The PDK used here is ASAP7 with modified .lib files: the timing, capacitance and power values were changed, while the .lef, .gds and wire RC files are unchanged. All results below are for the modified .lib, and differ from what the original PDK gives.

==> config.mk <==
export PLATFORM = asap7
export DESIGN_NAME = mem_port_arbiter
export DESIGN_NICKNAME = d
export VERILOG_FILES = /design/src/rtl/mem_port_arbiter.sv
export SDC_FILE = /design/constraint.sdc
export NUM_CORES = 1
export LEC_CHECK = 0
export BC_NLDM_LIB_FILES = /design/modified/asap7sc7p5t_AO_RVT_FF_nldm_211120.lib /design/modified/asap7sc7p5t_INVBUF_RVT_FF_nldm_220122.lib /design/modified/asap7sc7p5t_OA_RVT_FF_nldm_211120.lib /design/modified/asap7sc7p5t_SIMPLE_RVT_FF_nldm_211120.lib /design/modified/asap7sc7p5t_SEQ_RVT_FF_nldm_220123.lib
export BUFFER_PORTS_ARGS = -buffer_cell BUFx2_ASAP7_75t_R
export CORE_ASPECT_RATIO = 1.25
export CORE_UTILIZATION = 49
export CORNER = BC
export CTS_CLUSTER_DIAMETER = 20
export CTS_CLUSTER_SIZE = 40
export DETAILED_ROUTE_END_ITERATION = 8
export GPL_ROUTABILITY_DRIVEN = 0
export PLACE_DENSITY = 0.89
export SLEW_MARGIN = 20
export SYNTH_ARGS = -nofsm -noshare
export SYNTH_HDL_FRONTEND = slang
export SYNTH_SLANG_ARGS = --single-unit
==> constraint.sdc <==
# times in ps, capacitances in fF
create_clock -name clk -period 170 [get_ports clk]
set_input_delay 34 -clock clk [delete_from_list [all_inputs] [get_ports clk]]
set_output_delay 34 -clock clk [all_outputs]
set_load 10 [all_outputs]
==> src/rtl/mem_port_arbiter.sv <==
// rtl/mem_port_arbiter.sv - round-robin IF/LS arbiter for the single memory port with bus timeout

module mux_addr #(
   parameter int WIDTH = 16
) (
   input  logic [WIDTH-1:0] in0,
   input  logic [WIDTH-1:0] in1,
   input  logic             sel,
   output logic [WIDTH-1:0] out
);

   assign out = sel ? in1 : in0;

endmodule

module mem_port_arbiter #(
   parameter int DATABUS_SIZE   = 32,
   parameter int ADDR_BUS_WIDTH = 16,
   parameter int TIMEOUT_CYCLES = 15
) (
   input  logic                      clk,
   input  logic                      reset,
   input  logic                      if_req,
   input  logic [ADDR_BUS_WIDTH-1:0] if_addr,
   output logic [DATABUS_SIZE-1:0]   if_rdata,
   output logic                      if_done,
   input  logic                      ls_req,
   input  logic                      ls_we,
   input  logic [ADDR_BUS_WIDTH-1:0] ls_addr,
   input  logic [DATABUS_SIZE-1:0]   ls_wdata,
   output logic [DATABUS_SIZE-1:0]   ls_rdata,
   output logic                      ls_done,
   output logic                      bus_err,
   output logic                      addr_sel,
   output logic                      mem_en,
   output logic                      mem_we,
   output logic [ADDR_BUS_WIDTH-1:0] mem_addr,
   output logic [DATABUS_SIZE-1:0]   mem_wdata,
   input  logic [DATABUS_SIZE-1:0]   mem_rdata,
   input  logic                      mem_ready
);

   localparam int CW = $clog2(TIMEOUT_CYCLES + 1);

   typedef enum logic [1:0] {IDLE, GNT_IF, GNT_LS, RESP} state_t;

   state_t          state;
   state_t          next_state;
   logic            last_grant;   // 0 = IF, 1 = LS
   logic            err_q;
   logic [CW-1:0]   cnt;
   logic            timeout;

   // addr_sel also identifies the done target while in RESP
   assign timeout   = (cnt == CW'(TIMEOUT_CYCLES - 1));
   assign mem_wdata = ls_wdata;

   mux_addr #(.WIDTH(ADDR_BUS_WIDTH)) u_mux_addr (
      .in0 (if_addr),
      .in1 (ls_addr),
      .sel (addr_sel),
      .out (mem_addr)
   );

   // state register
   always_ff @(posedge clk) begin
      if (reset) state <= IDLE;
      else       state <= next_state;
   end

   // next state: round-robin pick in IDLE, leave GNT on ready or timeout
   always_comb begin
      next_state = state;
      case (state)
         IDLE: begin
            if (if_req && ls_req) next_state = last_grant ? GNT_IF : GNT_LS;
            else if (if_req)      next_state = GNT_IF;
            else if (ls_req)      next_state = GNT_LS;
         end
         GNT_IF, GNT_LS: begin
            if (mem_ready || timeout) next_state = RESP;
         end
         RESP:    next_state = IDLE;
         default: next_state = IDLE;
      endcase
   end

   // outputs decoded from state; done goes to the requester held in addr_sel
   always_comb begin
      mem_en  = 1'b0;
      mem_we  = 1'b0;
      if_done = 1'b0;
      ls_done = 1'b0;
      bus_err = 1'b0;
      case (state)
         GNT_IF: mem_en = 1'b1;
         GNT_LS: begin
            mem_en = 1'b1;
            mem_we = ls_we;
         end
         RESP: begin
            if_done = !addr_sel;
            ls_done = addr_sel;
            bus_err = err_q;
         end
         default: ;
      endcase
   end

   // grant bookkeeping, timeout counter and read-data capture
   always_ff @(posedge clk) begin
      if (reset) begin
         last_grant <= 1'b1;
         addr_sel   <= 1'b0;
         err_q      <= 1'b0;
         cnt        <= '0;
         if_rdata   <= '0;
         ls_rdata   <= '0;
      end else begin
         case (state)
            IDLE: begin
               if (next_state == GNT_IF || next_state == GNT_LS) begin
                  last_grant <= (next_state == GNT_LS);
                  addr_sel   <= (next_state == GNT_LS);
                  cnt        <= '0;
               end
            end
            GNT_IF, GNT_LS: begin
               if (mem_ready) begin
                  err_q <= 1'b0;
                  if (state == GNT_IF) if_rdata <= mem_rdata;
                  else if (!ls_we)     ls_rdata <= mem_rdata;
               end else if (timeout) begin
                  err_q <= 1'b1;
                  if (state == GNT_IF) if_rdata <= '0;
                  else                 ls_rdata <= '0;
               end else begin
                  cnt <= cnt + CW'(1);
               end
            end
            default: ;
         endcase
      end
   end

endmodule

==> asap7_excerpts/config.mk <==
# Excerpt of asap7/config.mk
# A value set with ?= is a default, which the design's own settings replace.
export DONT_USE_CELLS          = *x1p*_ASAP7* *xp*_ASAP7*
export DONT_USE_CELLS          += SDF* ICG*
export MIN_ROUTING_LAYER       ?= M2
export MIN_CLK_ROUTING_LAYER   ?= M4
export MAX_ROUTING_LAYER       ?= M7
==> asap7_excerpts/tech.lef <==
# Excerpt of asap7/lef/asap7_tech_1x_201209.lef
LAYER M2
  TYPE ROUTING ;
  DIRECTION HORIZONTAL ;
  WIDTH 0.018 ;
  PITCH 0.045 0.036 ;
END M2
LAYER M3
  TYPE ROUTING ;
  DIRECTION VERTICAL ;
  PITCH 0.036 ;
  WIDTH 0.018 ;
END M3
LAYER M4
  TYPE ROUTING ;
  DIRECTION HORIZONTAL ;
  PITCH 0.048 ;
  WIDTH 0.024 ;
END M4
LAYER M5
  TYPE ROUTING ;
  DIRECTION VERTICAL ;
  PITCH 0.048 ;
  WIDTH 0.024 ;
END M5
LAYER M6
  TYPE ROUTING ;
  DIRECTION HORIZONTAL ;
  PITCH 0.064 ;
  WIDTH 0.032 ;
END M6
LAYER M7
  TYPE ROUTING ;
  DIRECTION VERTICAL ;
  PITCH 0.064 ;
  WIDTH 0.032 ;
  TYPE ROUTING ;
  DIRECTION VERTICAL ;
END M7
# Excerpt of asap7/lef/asap7sc7p5t_28_R_1x_220121a.lef
SITE asap7sc7p5t
  CLASS CORE ;
  SIZE 0.054 BY 0.270 ;
END asap7sc7p5t
==> asap7_excerpts/setRC.tcl <==
# Excerpt of asap7/setRC.tcl
# kohm/um and fF/um, for estimates until the routed wires are extracted.
set_layer_rc -layer M2 -resistance 4.62311E-02 -capacitance 1.84542E-01
set_layer_rc -layer M3 -resistance 3.63251E-02 -capacitance 1.53955E-01
set_layer_rc -layer M4 -resistance 2.03083E-02 -capacitance 1.89434E-01
set_layer_rc -layer M5 -resistance 1.93005E-02 -capacitance 1.71593E-01
set_layer_rc -layer M6 -resistance 1.18619E-02 -capacitance 1.76146E-01
set_layer_rc -layer M7 -resistance 1.25311E-02 -capacitance 1.47030E-01
set_wire_rc -signal -resistance 3.23151E-02 -capacitance 1.73323E-01
set_wire_rc -clock -resistance 5.13971E-02 -capacitance 1.44549E-01
==> asap7_excerpts/modified/cells.lib <==
/* modified .lib: these are not the original PDK's values */
/* Excerpt of the modified library that the flow read. It holds, for a selection of cell families,
   the type with the most instances after synthesis of run 1. Some cells of the worst setup path
   after synthesis of run 1 are included. Some of that path's arcs have their delay table, with only
   the index points near the path's slews and loads. Where several tables fit an arc's edges, the
   slowest sets its delay; tables that set no delay on this path are left out. The other tables are
   samples, cut to their first index points. All files have the units and conditions of the first.
   Other cells, attributes and tables are omitted. */
/* /design/modified/asap7sc7p5t_AO_RVT_FF_nldm_211120.lib (modified) */
library (asap7sc7p5t_AO_RVT_FF_nldm_211120) {
  delay_model : table_lookup;
  capacitive_load_unit (1,ff);
  leakage_power_unit : "1pW";
  time_unit : "1ps";
  voltage_unit : "1V";
  nom_voltage : 0.77;
  lu_table_template (delay_template_7x7_x1) {
    variable_1 : input_net_transition;
    variable_2 : total_output_net_capacitance;
  }
  power_lut_template (power_template_7x7_x1) {
    variable_1 : input_transition_time;
    variable_2 : total_output_net_capacitance;
  }
  cell (AO21x1_ASAP7_75t_R) {
    area : 0.08748;
    leakage_power () {
      value : 85.2957;
    }
    pin (Y) {
      direction : output;
      function : "(A1 * A2) + (B)";
      timing () {
        related_pin : "A1";
        timing_sense : positive_unate;
        timing_type : combinational;
        cell_rise (delay_template_7x7_x1) {
          index_1 ("5, 10, 20");
          index_2 ("0.72, 1.44");
          values ( \
            "10.4597, 12.3893", \
            "11.2044, 13.1372", \
            "12.4375, 14.4056" \
          );
        }
      }
      internal_power () {
        related_pin : "B";
        when : "(!A1 * !A2)";
        rise_power (power_template_7x7_x1) {
          index_1 ("5, 10");
          index_2 ("0.72, 1.44");
          values ( \
            "0.140756, 0.147378", \
            "0.133998, 0.139447" \
          );
        }
      }
    }
    pin (A1) {
      direction : input;
      capacitance : 0.613808;
      rise_capacitance : 0.613808;
      fall_capacitance : 0.605481;
    }
    pin (A2) {
      direction : input;
      capacitance : 0.627831;
      rise_capacitance : 0.627831;
      fall_capacitance : 0.627661;
    }
    pin (B) {
      direction : input;
      capacitance : 0.628118;
      rise_capacitance : 0.62055;
      fall_capacitance : 0.628118;
    }
  }
}
/* /design/modified/asap7sc7p5t_INVBUF_RVT_FF_nldm_220122.lib (modified) */
library (asap7sc7p5t_INVBUF_RVT_FF_nldm_211120) {
  lu_table_template (delay_template_7x7_x1) {
    variable_1 : input_net_transition;
    variable_2 : total_output_net_capacitance;
  }
  cell (BUFx2_ASAP7_75t_R) {
    area : 0.0729;
    leakage_power () {
      value : 61.7548;
    }
    pin (Y) {
      direction : output;
      function : "A";
    }
    pin (A) {
      direction : input;
      capacitance : 0.565501;
      rise_capacitance : 0.565501;
      fall_capacitance : 0.565172;
    }
  }
  cell (BUFx6f_ASAP7_75t_R) {
    area : 0.1458;
    pin (Y) {
      direction : output;
      function : "A";
      timing () {
        related_pin : "A";
        timing_sense : positive_unate;
        timing_type : combinational;
        cell_rise (delay_template_7x7_x1) {
          index_1 ("10, 20, 40");
          index_2 ("2.88, 5.76, 11.52");
          values ( \
            "7.90822, 8.95609, 10.7615", \
            "9.48005, 10.5401, 12.3533", \
            "11.6334, 12.7231, 14.5818" \
          );
        }
      }
    }
    pin (A) {
      direction : input;
      capacitance : 1.3065;
      rise_capacitance : 1.3065;
      fall_capacitance : 1.30303;
    }
  }
  cell (INVx1_ASAP7_75t_R) {
    area : 0.04374;
    leakage_power () {
      value : 32.29;
    }
    pin (Y) {
      direction : output;
      function : "!A";
    }
    pin (A) {
      direction : input;
      capacitance : 0.888831;
      rise_capacitance : 0.888781;
      fall_capacitance : 0.888831;
    }
  }
  cell (INVx4_ASAP7_75t_R) {
    area : 0.08748;
    pin (Y) {
      direction : output;
      function : "!A";
      timing () {
        related_pin : "A";
        timing_sense : negative_unate;
        timing_type : combinational;
        cell_rise (delay_template_7x7_x1) {
          index_1 ("20, 40");
          index_2 ("5.76, 11.52, 23.04, 46.08");
          values ( \
            "11.8136, 16.6144, 24.6819, 40.6664", \
            "15.6426, 22.1059, 31.8696, 48.0761" \
          );
        }
      }
    }
    pin (A) {
      direction : input;
      capacitance : 3.37129;
      rise_capacitance : 3.37129;
      fall_capacitance : 3.36649;
    }
  }
}
/* /design/modified/asap7sc7p5t_OA_RVT_FF_nldm_211120.lib (modified) */
library (asap7sc7p5t_OA_RVT_FF_nldm_211120) {
  lu_table_template (delay_template_7x7_x1) {
    variable_1 : input_net_transition;
    variable_2 : total_output_net_capacitance;
  }
  cell (OA33x2_ASAP7_75t_R) {
    area : 0.1458;
    pin (Y) {
      direction : output;
      function : "(A1 * B1) + (A1 * B2) + (A1 * B3) + (A2 * B1) + (A2 * B2) + (A2 * B3) + (A3 * B1) + (A3 * B2) + (A3 * B3)";
      timing () {
        related_pin : "A3";
        timing_sense : positive_unate;
        timing_type : combinational;
        when : "(!A1 * !A2 * B1 * B2 * B3)";
        cell_fall (delay_template_7x7_x1) {
          index_1 ("10, 20, 40");
          index_2 ("1.44, 2.88");
          values ( \
            "28.9328, 31.9228", \
            "31.5091, 34.4962", \
            "37.412, 40.4105" \
          );
        }
      }
    }
    pin (A1) {
      direction : input;
      capacitance : 0.717378;
      rise_capacitance : 0.716254;
      fall_capacitance : 0.717378;
    }
    pin (A2) {
      direction : input;
      capacitance : 0.681265;
      rise_capacitance : 0.679696;
      fall_capacitance : 0.681265;
    }
    pin (A3) {
      direction : input;
      capacitance : 0.760792;
      rise_capacitance : 0.760792;
      fall_capacitance : 0.751885;
    }
    pin (B1) {
      direction : input;
      capacitance : 0.759918;
      rise_capacitance : 0.75054;
      fall_capacitance : 0.759918;
    }
    pin (B2) {
      direction : input;
      capacitance : 0.735831;
      rise_capacitance : 0.726376;
      fall_capacitance : 0.735831;
    }
    pin (B3) {
      direction : input;
      capacitance : 0.804616;
      rise_capacitance : 0.804616;
      fall_capacitance : 0.804229;
    }
  }
  cell (OAI21x1_ASAP7_75t_R) {
    area : 0.11664;
    leakage_power () {
      value : 107.142;
    }
    pin (Y) {
      direction : output;
      function : "(!A1 * !A2) + (!B)";
      timing () {
        related_pin : "B";
        timing_sense : negative_unate;
        timing_type : combinational;
        when : "(!A1 * A2)";
        cell_rise (delay_template_7x7_x1) {
          index_1 ("10, 20");
          index_2 ("0.72, 1.44");
          values ( \
            "5.65495, 6.93595", \
            "7.35903, 9.1014" \
          );
        }
        cell_fall (delay_template_7x7_x1) {
          index_1 ("20, 40");
          index_2 ("0.72, 1.44");
          values ( \
            "9.47654, 11.5041", \
            "11.8631, 14.5102" \
          );
        }
      }
    }
    pin (A1) {
      direction : input;
      capacitance : 1.53662;
      rise_capacitance : 1.53662;
      fall_capacitance : 1.5189;
    }
    pin (A2) {
      direction : input;
      capacitance : 1.33786;
      rise_capacitance : 1.33624;
      fall_capacitance : 1.33786;
    }
    pin (B) {
      direction : input;
      capacitance : 1.70982;
      rise_capacitance : 1.70905;
      fall_capacitance : 1.70982;
    }
  }
}
/* /design/modified/asap7sc7p5t_SIMPLE_RVT_FF_nldm_211120.lib (modified) */
library (asap7sc7p5t_SIMPLE_RVT_FF_nldm_250407) {
  lu_table_template (delay_template_7x7) {
    variable_1 : input_net_transition;
    variable_2 : total_output_net_capacitance;
  }
  power_lut_template (power_template_7x7) {
    variable_1 : input_transition_time;
    variable_2 : total_output_net_capacitance;
  }
  cell (AND2x2_ASAP7_75t_R) {
    area : 0.08748;
    cell_leakage_power : 68.5421;
    leakage_power () {
      value : 68.5421;
    }
    pin (Y) {
      direction : output;
      function : "(A * B)";
      timing () {
        related_pin : "A";
        timing_sense : positive_unate;
        timing_type : combinational;
        cell_rise (delay_template_7x7) {
          index_1 ("5, 10");
          index_2 ("1.44, 2.88, 5.76");
          values ( \
            "8.64928, 10.1303, 12.6851", \
            "9.2266, 10.7062, 13.2576" \
          );
        }
      }
    }
    pin (A) {
      direction : input;
      capacitance : 0.51463;
      rise_capacitance : 0.51463;
      fall_capacitance : 0.504355;
    }
    pin (B) {
      direction : input;
      capacitance : 0.52508;
      rise_capacitance : 0.524286;
      fall_capacitance : 0.52508;
    }
  }
  cell (NAND2x1_ASAP7_75t_R) {
    area : 0.08748;
    cell_leakage_power : 93.4692;
    leakage_power () {
      value : 93.4692;
    }
    pin (Y) {
      direction : output;
      function : "(!A) + (!B)";
      timing () {
        related_pin : "A";
        timing_sense : negative_unate;
        timing_type : combinational;
        cell_rise (delay_template_7x7) {
          index_1 ("5, 10");
          index_2 ("0.72, 1.44");
          values ( \
            "7.28964, 9.17177", \
            "8.83034, 10.7237" \
          );
        }
      }
      internal_power () {
        related_pin : "B";
        rise_power (power_template_7x7) {
          index_1 ("5, 10, 20");
          index_2 ("0.72, 1.44, 2.88");
          values ( \
            "0.3082, 0.336963, 0.36328", \
            "0.281097, 0.306051, 0.335077", \
            "0.271515, 0.286444, 0.306471" \
          );
        }
      }
    }
    pin (A) {
      direction : input;
      capacitance : 1.32715;
      rise_capacitance : 1.32715;
      fall_capacitance : 1.28573;
    }
    pin (B) {
      direction : input;
      capacitance : 1.32908;
      rise_capacitance : 1.3271;
      fall_capacitance : 1.32908;
    }
  }
  cell (NOR2x1_ASAP7_75t_R) {
    area : 0.08748;
    cell_leakage_power : 59.6348;
    leakage_power () {
      value : 59.6348;
    }
    pin (Y) {
      direction : output;
      function : "(!A * !B)";
      timing () {
        related_pin : "A";
        timing_sense : negative_unate;
        timing_type : combinational;
        cell_rise (delay_template_7x7) {
          index_1 ("5, 10, 20");
          index_2 ("0.72, 1.44");
          values ( \
            "4.94239, 6.31843", \
            "5.83015, 7.25011", \
            "6.97387, 8.66686" \
          );
        }
      }
    }
    pin (A) {
      direction : input;
      capacitance : 1.25286;
      rise_capacitance : 1.21066;
      fall_capacitance : 1.25286;
    }
    pin (B) {
      direction : input;
      capacitance : 1.26982;
      rise_capacitance : 1.26982;
      fall_capacitance : 1.26756;
    }
  }
  cell (OR2x2_ASAP7_75t_R) {
    area : 0.08748;
    cell_leakage_power : 80.0993;
    leakage_power () {
      value : 80.0993;
    }
    pin (Y) {
      direction : output;
      function : "(A) + (B)";
      timing () {
        related_pin : "A";
        timing_sense : positive_unate;
        timing_type : combinational;
        cell_rise (delay_template_7x7) {
          index_1 ("5, 10");
          index_2 ("1.44, 2.88, 5.76");
          values ( \
            "11.9983, 13.9768, 17.4645", \
            "13.3093, 15.2826, 18.7769" \
          );
        }
      }
    }
    pin (A) {
      direction : input;
      capacitance : 0.734872;
      rise_capacitance : 0.718734;
      fall_capacitance : 0.734872;
    }
    pin (B) {
      direction : input;
      capacitance : 0.732214;
      rise_capacitance : 0.732214;
      fall_capacitance : 0.731483;
    }
  }
  cell (XNOR2x2_ASAP7_75t_R) {
    area : 0.16038;
    cell_leakage_power : 114.23;
    leakage_power () {
      value : 114.23;
    }
    pin (Y) {
      direction : output;
      function : "(A * B) + (!A * !B)";
      timing () {
        related_pin : "A";
        timing_sense : negative_unate;
        timing_type : combinational;
        when : "!B";
        cell_fall (delay_template_7x7) {
          index_1 ("5, 10, 20");
          index_2 ("2.88, 5.76, 11.52");
          values ( \
            "23.734, 27.4744, 33.9637", \
            "25.0115, 28.7484, 35.2379", \
            "27.1029, 30.8402, 37.3236" \
          );
        }
      }
    }
    pin (A) {
      direction : input;
      capacitance : 1.09306;
      rise_capacitance : 1.08659;
      fall_capacitance : 1.09306;
    }
    pin (B) {
      direction : input;
      capacitance : 1.02448;
      rise_capacitance : 1.02448;
      fall_capacitance : 0.927399;
    }
  }
}
/* /design/modified/asap7sc7p5t_SEQ_RVT_FF_nldm_220123.lib (modified) */
library (asap7sc7p5t_SEQ_RVT_FF_nldm_220123) {
  lu_table_template (delay_template_7x7) {
    variable_1 : input_net_transition;
    variable_2 : total_output_net_capacitance;
  }
  power_lut_template (passive_power_template_7x1) {
    variable_1 : input_transition_time;
  }
  cell (DFFHQNx1_ASAP7_75t_R) {
    area : 0.2916;
    leakage_power () {
      value : 126.586;
    }
    pin (QN) {
      direction : output;
      function : "IQN";
      timing () {
        related_pin : "CLK";
        timing_sense : non_unate;
        timing_type : rising_edge;
        cell_rise (delay_template_7x7) {
          index_1 ("5, 10");
          index_2 ("0.72, 1.44, 2.88");
          values ( \
            "28.6917, 31.5233, 36.153", \
            "30.0286, 32.8264, 37.4614" \
          );
        }
      }
    }
    pin (CLK) {
      direction : input;
      capacitance : 0.480249;
      rise_capacitance : 0.476053;
      fall_capacitance : 0.480249;
      internal_power () {
        when : "(!D * !QN)";
        fall_power (passive_power_template_7x1) {
          index_1 ("5, 10");
          values ( \
            "1.24819, 1.23812" \
          );
        }
      }
    }
    pin (D) {
      direction : input;
      capacitance : 0.571642;
      rise_capacitance : 0.571642;
      fall_capacitance : 0.569716;
    }
    ff (IQN,IQNN) {
      clocked_on : "CLK";
      next_state : "!D";
    }
  }
}
(results with the modified .lib)
The excerpt's cells in the synthesized netlist of run 1
{ "synth_cell_usage": {"columns": ["cell", "count", "area_um2"], "rows": [
  ["AO21x1", 85, 7.436],
  ["INVx1", 75, 3.280],
  ["DFFHQNx1", 73, 21.287],
  ["BUFx2", 68, 4.957],
  ["NAND2x1", 66, 5.774],
  ["AND2x2", 53, 4.636],
  ["OAI21x1", 5, 0.583],
  ["NOR2x1", 5, 0.437],
  ["OR2x2", 5, 0.437],
  ["OA33x2", 2, 0.292],
  ["XNOR2x2", 1, 0.160],
  ["BUFx6f", 1, 0.146],
  ["INVx4", 1, 0.087],
  ["other types (14)", 90, 10.468],
  ["all cells", 530, 59.982]
]} }

Slew, load and delay along the worst setup path after synthesis of run 1
OpenSTA, ideal clock, no wires.
{ "synth_launch": {"kind": "reg2reg", "launch_clk_at_ps": 0.0} }
{ "synth_arcs": {"columns": ["cell", "arc", "edges", "in_slew_ps", "load_fF", "arc_delay_ps"], "rows": [
  ["DFFHQNx1", "CLK to QN", "rise to rise", 0.0, 1.31, 29.7],
  ["BUFx6f", "A to Y", "rise to rise", 14.0, 6.72, 9.9],
  ["XNOR2x2", "A to Y", "rise to fall", 6.3, 7.85, 30.2],
  ["INVx4", "A to Y", "fall to rise", 21.2, 14.19, 18.8],
  ["OAI21x1", "B to Y", "rise to fall", 26.5, 0.75, 10.4],
  ["OA33x2", "A3 to Y", "fall to fall", 12.2, 1.71, 30.1],
  ["OAI21x1", "B to Y", "fall to rise", 12.6, 0.57, 5.8]
]} }
{ "synth_path_end": {"t_arrival_ps": 134.8, "required_ps": 157.6, "setup_slack_ps": 22.8} }

(results with the modified .lib)
==> metrics, run 1 <==
via count=4596; final count of hold timing violations=0; Die X=11.9 µm; crit path capture=ls_done; clk root buf=BUFx4; routed length per instance=1.70 µm; r2r setup slk=15 ps; vias in the first global route=4664; Core Area=119 µm²; LEAKAGE=40.7 nW; CTS tree=built; drt pass-1 iters=4; row cnt=45; Initial Util=50.2%; Worst R2R End=ls_rdata[20]$_SDFFE_PP0P_; deepest clock path buffer count=2; Int Pwr=0.00174 W; setup TNS after final layout=0 ps; CP startpoint=addr_sel$_SDFFE_PP0P_; DRT antenna net count=0; Power Density=32600 nW/µm²; synthesized area=60.0 µm²; # clock sinks=73; DRC Markers=0; Crit Path Max Fanout=10; Detailed Place HPWL=983 µm; minimum clock period=161 ps; Worst R2R Path Depth=5; Seq pwr share=51.7%; post-route cell area=72.6 µm²; Hold/Removal Path Class=input port to flop; crit path capture type=output port; RSZ-0062 raised after global routing=no; final clock period utilization by the worst path=94.5%; I/O pin count=220; P&R area growth vs syn=21.0%; Slew headroom=71.4%; final wirelength=1.25 mm; Remaining Overflow, GRT=0; Inserted Clock Buffers=9; f_max=6220 MHz; Sw Share=26.5%; worst skew pair latency=28 ps; worst hold path depth=2; Die Y=14.4 µm; 1st-iter DRT viols=151; Clock transition at path regs=10 ps; startpoint types=flop; final setup fails=0; #FFs+latches synth=73; first-pass GRT wire length=2.05 mm; Vias/cell=6.23; Clock power frac=22.2%; Mapped Avg Cell Area=0.113 µm²; commonest non-fill, non-tap cells in the layout=BUFx2, AO21x1, INVx1; worst vdd ir=10.7 mV; post-synth cell types=27; largest net degree at the start of global routing=45; CP required=136 ps; Psw=0.000627 W; worst slew pin tran=91.4 ps; die area=171 µm²; placed inst area=70.0 µm²; Synthesized Nets=632; Slew Limit Fails=0; post-synthesis sequential area ratio=35.5%; Max Cap Viol=0; Crit Path Category=flop to output port; PortBufs=155; Clock Skew=1.97 ps; layout net count=745; synth warn=1; All-Layer GR Usage=9.01%; htree depth=3; Worst EP arrival=127 ps; Post-Syn Instances=530; origin of the critical flop-to-flop path=state[1]$_SDFF_PP0_; commonest non-fill, non-tap cell in the layout=BUFx2; outcome=finished, final reports clean; Gate power share=26.0%; proportion of layout cells with a drive suffix above 1=40.7%; ant diodes=0; total power=0.00236 W
[through the flow]
stage               hold slack (ps)  cells  setup WS, ps  util (%)
floorplan                      37.5    530          22.8         -
global placement               38.4    718          24.8      58.6
detailed placement             38.6    718          22.2      58.6
CTS                            15.2    734         0.791      60.4
global route                   15.2    738          6.03      60.8
finish                         15.7    738          9.28      60.8
[synth_stat cells]
master	n	area share, %
AO33x2	1	0.24
OA211x2	2	0.39
AO21x1	85	12
AO31x2	1	0.39
OA21x2	5	0.85
AOI211x1	1	0.29
OR4x1	2	0.34
BUFx6f	1	0.24
OA31x2	1	0.36
OAI21x1	5	0.97
INVx2	1	0.097
AND3x1	3	0.44
AO211x2	1	0.39
INVx1	75	5.5
XNOR2x2	1	0.27
OA33x2	2	0.49
OR2x2	5	0.73
OR3x1	4	0.58
NAND2x1	66	9.6
AND2x2	53	7.7
BUFx2	68	8.3
NOR2x1	5	0.73
AND4x1	2	0.34
INVx4	1	0.15
BUFx3	2	0.29
DFFHQNx1	73	35
AOI21x1	64	12
[cell type report]
type	count	area [µm²]
clock buffer	14	2.00
clock inverter	2	0.117
fill	613	46.8
inverter	77	3.43
multi-input combinational	309	30.0
sequential	73	21.3
tap	90	2.62
timing repair buffer	173	13.1
[layer usage]
metal	routed length, µm	vias to the layer above	global-route usage [%]
M5	54	16	2.89
M7	0	-	0
M3	604	329	17.8
M4	191	99	6.60
M2	398	2283	16.8
M1	-	1869	-
M6	3	0	0.390
[worst max-delay path: stages (launching register included)]
cell and delay, ps:
DFFHQNx2 36, BUFx6f 10, BUFx3 11, OR3x1 19, INVx1 6, BUFx2 15
[timing repair]
action,4_1_cts,5_1_grt
setup endpoints to repair,0,18
setup buffers,0,4
resized for setup,0,1
hold buffers,0,0
[state kept, by name, indices dropped and copies added, names as in the netlist]
| name | cells |
|---|---|
| cnt | 4 |
| ls_rdata | 32 |
| if_rdata | 32 |
| last_grant | 1 |
| err_q | 1 |
| state | 2 |
| addr_sel | 1 |
[power by group through the flow]
stage / logic (W) / clock network [W] / registers [W]
2_1_floorplan: 0.000572 / 0 / 0.00125
3_3_place_gp: 0.000598 / 0 / 0.00125
3_5_place_dp: 0.000604 / 0 / 0.00126
4_1_cts: 0.000605 / 0.000530 / 0.00122
5_1_grt: 0.000634 / 0.000549 / 0.00122
6_report: 0.000615 / 0.000525 / 0.00122
[cells by family (layout without fill, tap and decap cells)]
| kind of cell | Yosys count | in the layout | share of synthesized area, % |
|---|---|---|---|
| compound gates | 168 | 168 | 29.2 |
| xor+xnor | 1 | 1 | 0.267 |
| buf+inv | 148 | 266 | 14.5 |
| flops | 73 | 73 | 35.5 |
| simple gates | 140 | 140 | 20.5 |
[worst min path at each step]
| stage | start | endpoint | slack (ps) |
|---|---|---|---|
| finish | reset | ls_rdata[7]$_SDFFE_PP0P_ | 16 |
| global route | reset | ls_rdata[7]$_SDFFE_PP0P_ | 15 |
| CTS | reset | ls_rdata[7]$_SDFFE_PP0P_ | 15 |
| detailed placement | ls_rdata[3]$_SDFFE_PP0P_ | ls_rdata[3]$_SDFFE_PP0P_ | 39 |
| global placement | if_rdata[0]$_SDFFE_PP0P_ | if_rdata[0]$_SDFFE_PP0P_ | 38 |
| floorplan | if_rdata[0]$_SDFFE_PP0P_ | if_rdata[0]$_SDFFE_PP0P_ | 38 |
(Power assumes the default switching activity.)
==> run 2, diff against run 1 <==
- ABC_AREA: unset -> 1
- CORE_UTILIZATION: 49 -> 48
(results with the modified .lib)
==> run 2 against run 1 <==
Against the previous run:
- the run now ends with negative setup slack unresolved
- via count down 8.0%
- sequential share of layout area grew 2.0 points
- cell count is 5.4% lower
- hold slack improved by 2.3 ps
- non-clock buffer count decreased by 4
- core utilization fell by 0.67 points
- sequential power hardly changed
- critical endpoint is now if_rdata[8]$_SDFFE_PP0P_
- design area is 6.5% lower
- synthesized cell count is 8.5% lower
- critical path type is now flop to flop
==> metrics, run 2 <==
outcome=finished with violations; failing checks=negative setup slack; Clock transition at path regs=11 ps (about the same); Core Area=113 µm² (-5.4%); worst slew pin tran=89.9 ps (-1.51 ps); commonest non-fill, non-tap cells in the layout=BUFx2, AND2x2, DFFHQNx1; first-pass GRT wire length=1.92 mm (-6.3%); Crit-path slowest cell=DFFHQNx1; Slew Limit Fails=0 (unchanged); r2r setup slk=-3 ps (-18 ps); minimum clock period=173 ps (+12.5 ps); Synth Flop Type=DFFHQNx1; 1st-iter DRT viols=66 (-56%); Post-synth ARST share=0% (unchanged); delay of the slowest critical-path stage=39 ps (+4 ps); critical path buffer and inverter count=2 (-2); Remaining Overflow, GRT=0 (unchanged); vias in the first global route=4311 (-7.6%); post-route cell area=67.9 µm² (-6.5%); final wirelength=1.17 mm (-6.5%); LEAKAGE=41.3 nW (+1.4%); Synthesized Nets=587 (-7.1%); row cnt=44 (-2.2%); final setup fails=6 (+6); Regs by FF count=if_rdata: 32 flops, ls_rdata: 32 flops, cnt: 4 flops; Initial Util=48.7% (-1.5 points); P&R area growth vs syn=23.3%; layout net count=707 (-5.1%); Detailed Place HPWL=904 µm (-8.1%); DRT antenna net count=0 (unchanged); GR Util M2=17.4% (+0.60 points); top cells by count, synth=AND2x2, DFFHQNx1, INVx1; synthesized area=55.0 µm² (-8.2%); post_cts resized=0 (unchanged); Mapped Avg Cell Area=0.113 µm² (+0.27%); clk root buf=BUFx4; post-synthesis sequential area ratio=38.7% (+3.2 points); count leader, synth=AND2x2; Synth top area share=38.7% (+3.2 points); post-synth cell types=21 (-22%); Largest delay share family, worst path=compound AO/OA/AOI/OAI gates; Inserted Clock Buffers=9 (unchanged); Slew headroom=71.9% (+0.47 points); synth warn=1 (unchanged); All-Layer GR Usage=8.97% (-0.043 points); Vias/cell=6.06 (-2.7%); worst slack at placement=0.537 ps (-21.7 ps); PortBufs=155 (unchanged); f_max=5770 MHz (-7.2%); drt pass-1 iters=4 (unchanged); placed inst area=65.9 µm² (-5.9%); largest net degree at the start of global routing=65 (+44%); DRC Markers=0 (unchanged); deepest clock path buffer count=2 (unchanged); CP required=193 ps (+57 ps); die area=162 µm² (-5.4%); critical-path cell list=INVx3, NOR2x1, AOI21x1, NOR2x1, BUFx6f, AO21x1, AND2x2; final count of hold timing violations=0 (unchanged); crit path capture type=flop; final clock period utilization by the worst path=102% (+7.3 points); most used cell along the critical path=NOR2x1; Post-Syn Instances=485 (-8.5%); Die X=11.6 µm (-2.7%); # clock sinks=73 (unchanged); routed length per instance=1.68 µm (-1.2%); Die Y=14.0 µm (-2.8%); CTS tree=built; final hold slack=18.0 ps (+2.26 ps); Power Density=35500 nW/µm² (+9.0%); area leader, netlist=DFFHQNx1; commonest non-fill, non-tap cell in the layout=BUFx2; M3 global-route usage=17.5% (-0.30 points); worst vdd ir=10.5 mV (-1.5%); Max Cap Viol=0 (unchanged); via count=4230 (-8.0%); startpoint types=flop; proportion of layout cells with a drive suffix above 1=57.2% (+16 points); #FFs+latches synth=73 (unchanged); Synth area leaders=DFFHQNx1, AND2x2, OA21x2; ant diodes=0 (unchanged); I/O pin count=220 (unchanged); Clock Skew=2.04 ps (+0.0672 ps); Worst EP arrival=196 ps (+69 ps); Crit Path Max Fanout=64 (+54); worst skew pair latency=28 ps (about the same); setup ws final=-3.20 ps (-12.5 ps); htree depth=3 (unchanged); Crit Path Category=flop to flop; M4 Use GR=5.45% (-1.1 points); Hold/Removal Path Class=input port to flop; RSZ-0062 raised after global routing=no; most used routing layer=M3
## run 2: timing repair
action	CTS	global route
hold buffers	0	0
setup endpoints to repair	0	10
setup buffers	0	1
## run 2: layout make-up
| type | count | area (µm²) |
|---|---|---|
| tap | 88 | 2.57 |
| clock buffer | 15 | 1.78 |
| clock inverter | 1 | 0.0583 |
| sequential | 73 | 21.3 |
| fill | 622 | 45.1 |
| multi-input combinational | 278 | 26.0 |
| timing repair buffer | 169 | 12.8 |
| inverter | 74 | 3.35 |
## run 2: cells by family after synthesis
| kind of cell | synth area share [%] |
|---|---|
| AOI/OAI and AO/OA | 22.7 |
| xor gates and xnor gates | 0.583 |
| buffers and inverters | 14.1 |
| DFF | 38.7 |
| and+or+nand+nor | 23.9 |
## run 2: worst paths after layout
| kind | startpoint | to | cells after the start |
|---|---|---|---|
| setup / recovery | cnt[0]$_SDFFE_PP0P_ | if_rdata[8]$_SDFFE_PP0P_ | 7 |
| hold / removal | reset | state[0]$_SDFF_PP0_ | 2 |
| hold reg to reg | last_grant$_SDFFE_PP1P_ | last_grant$_SDFFE_PP1P_ | 2 |
| setup reg to reg | cnt[0]$_SDFFE_PP0P_ | if_rdata[8]$_SDFFE_PP0P_ | 7 |
## run 2: routing by layer
layer	part of all wire [%]	wire length (µm)
M2	34	400
M3	46	542
M4	14	168
M5	5.0	58
M6	0.085	1
M7	0	0
## run 2: power by group
group,internal [W],total [W],switching (W)
combinational,0.000299,0.000696,0.000397
sequential,0.00122,0.00125,0.0000249
clock,0.000255,0.000463,0.000207
## run 2: per-stage QoR
| stage | power (W) | instances | setup TNS (ps) | utilization, % |
|---|---|---|---|---|
| floorplan | 0.00191 | 485 | 0 | - |
| global placement | 0.00196 | 681 | 0 | 58.3 |
| detailed placement | 0.00197 | 681 | 0 | 58.3 |
| CTS | 0.00240 | 697 | 0 | 60.0 |
| global route | 0.00245 | 698 | 0 | 60.1 |
| finish | 0.00241 | 698 | -13.4 | 60.1 |
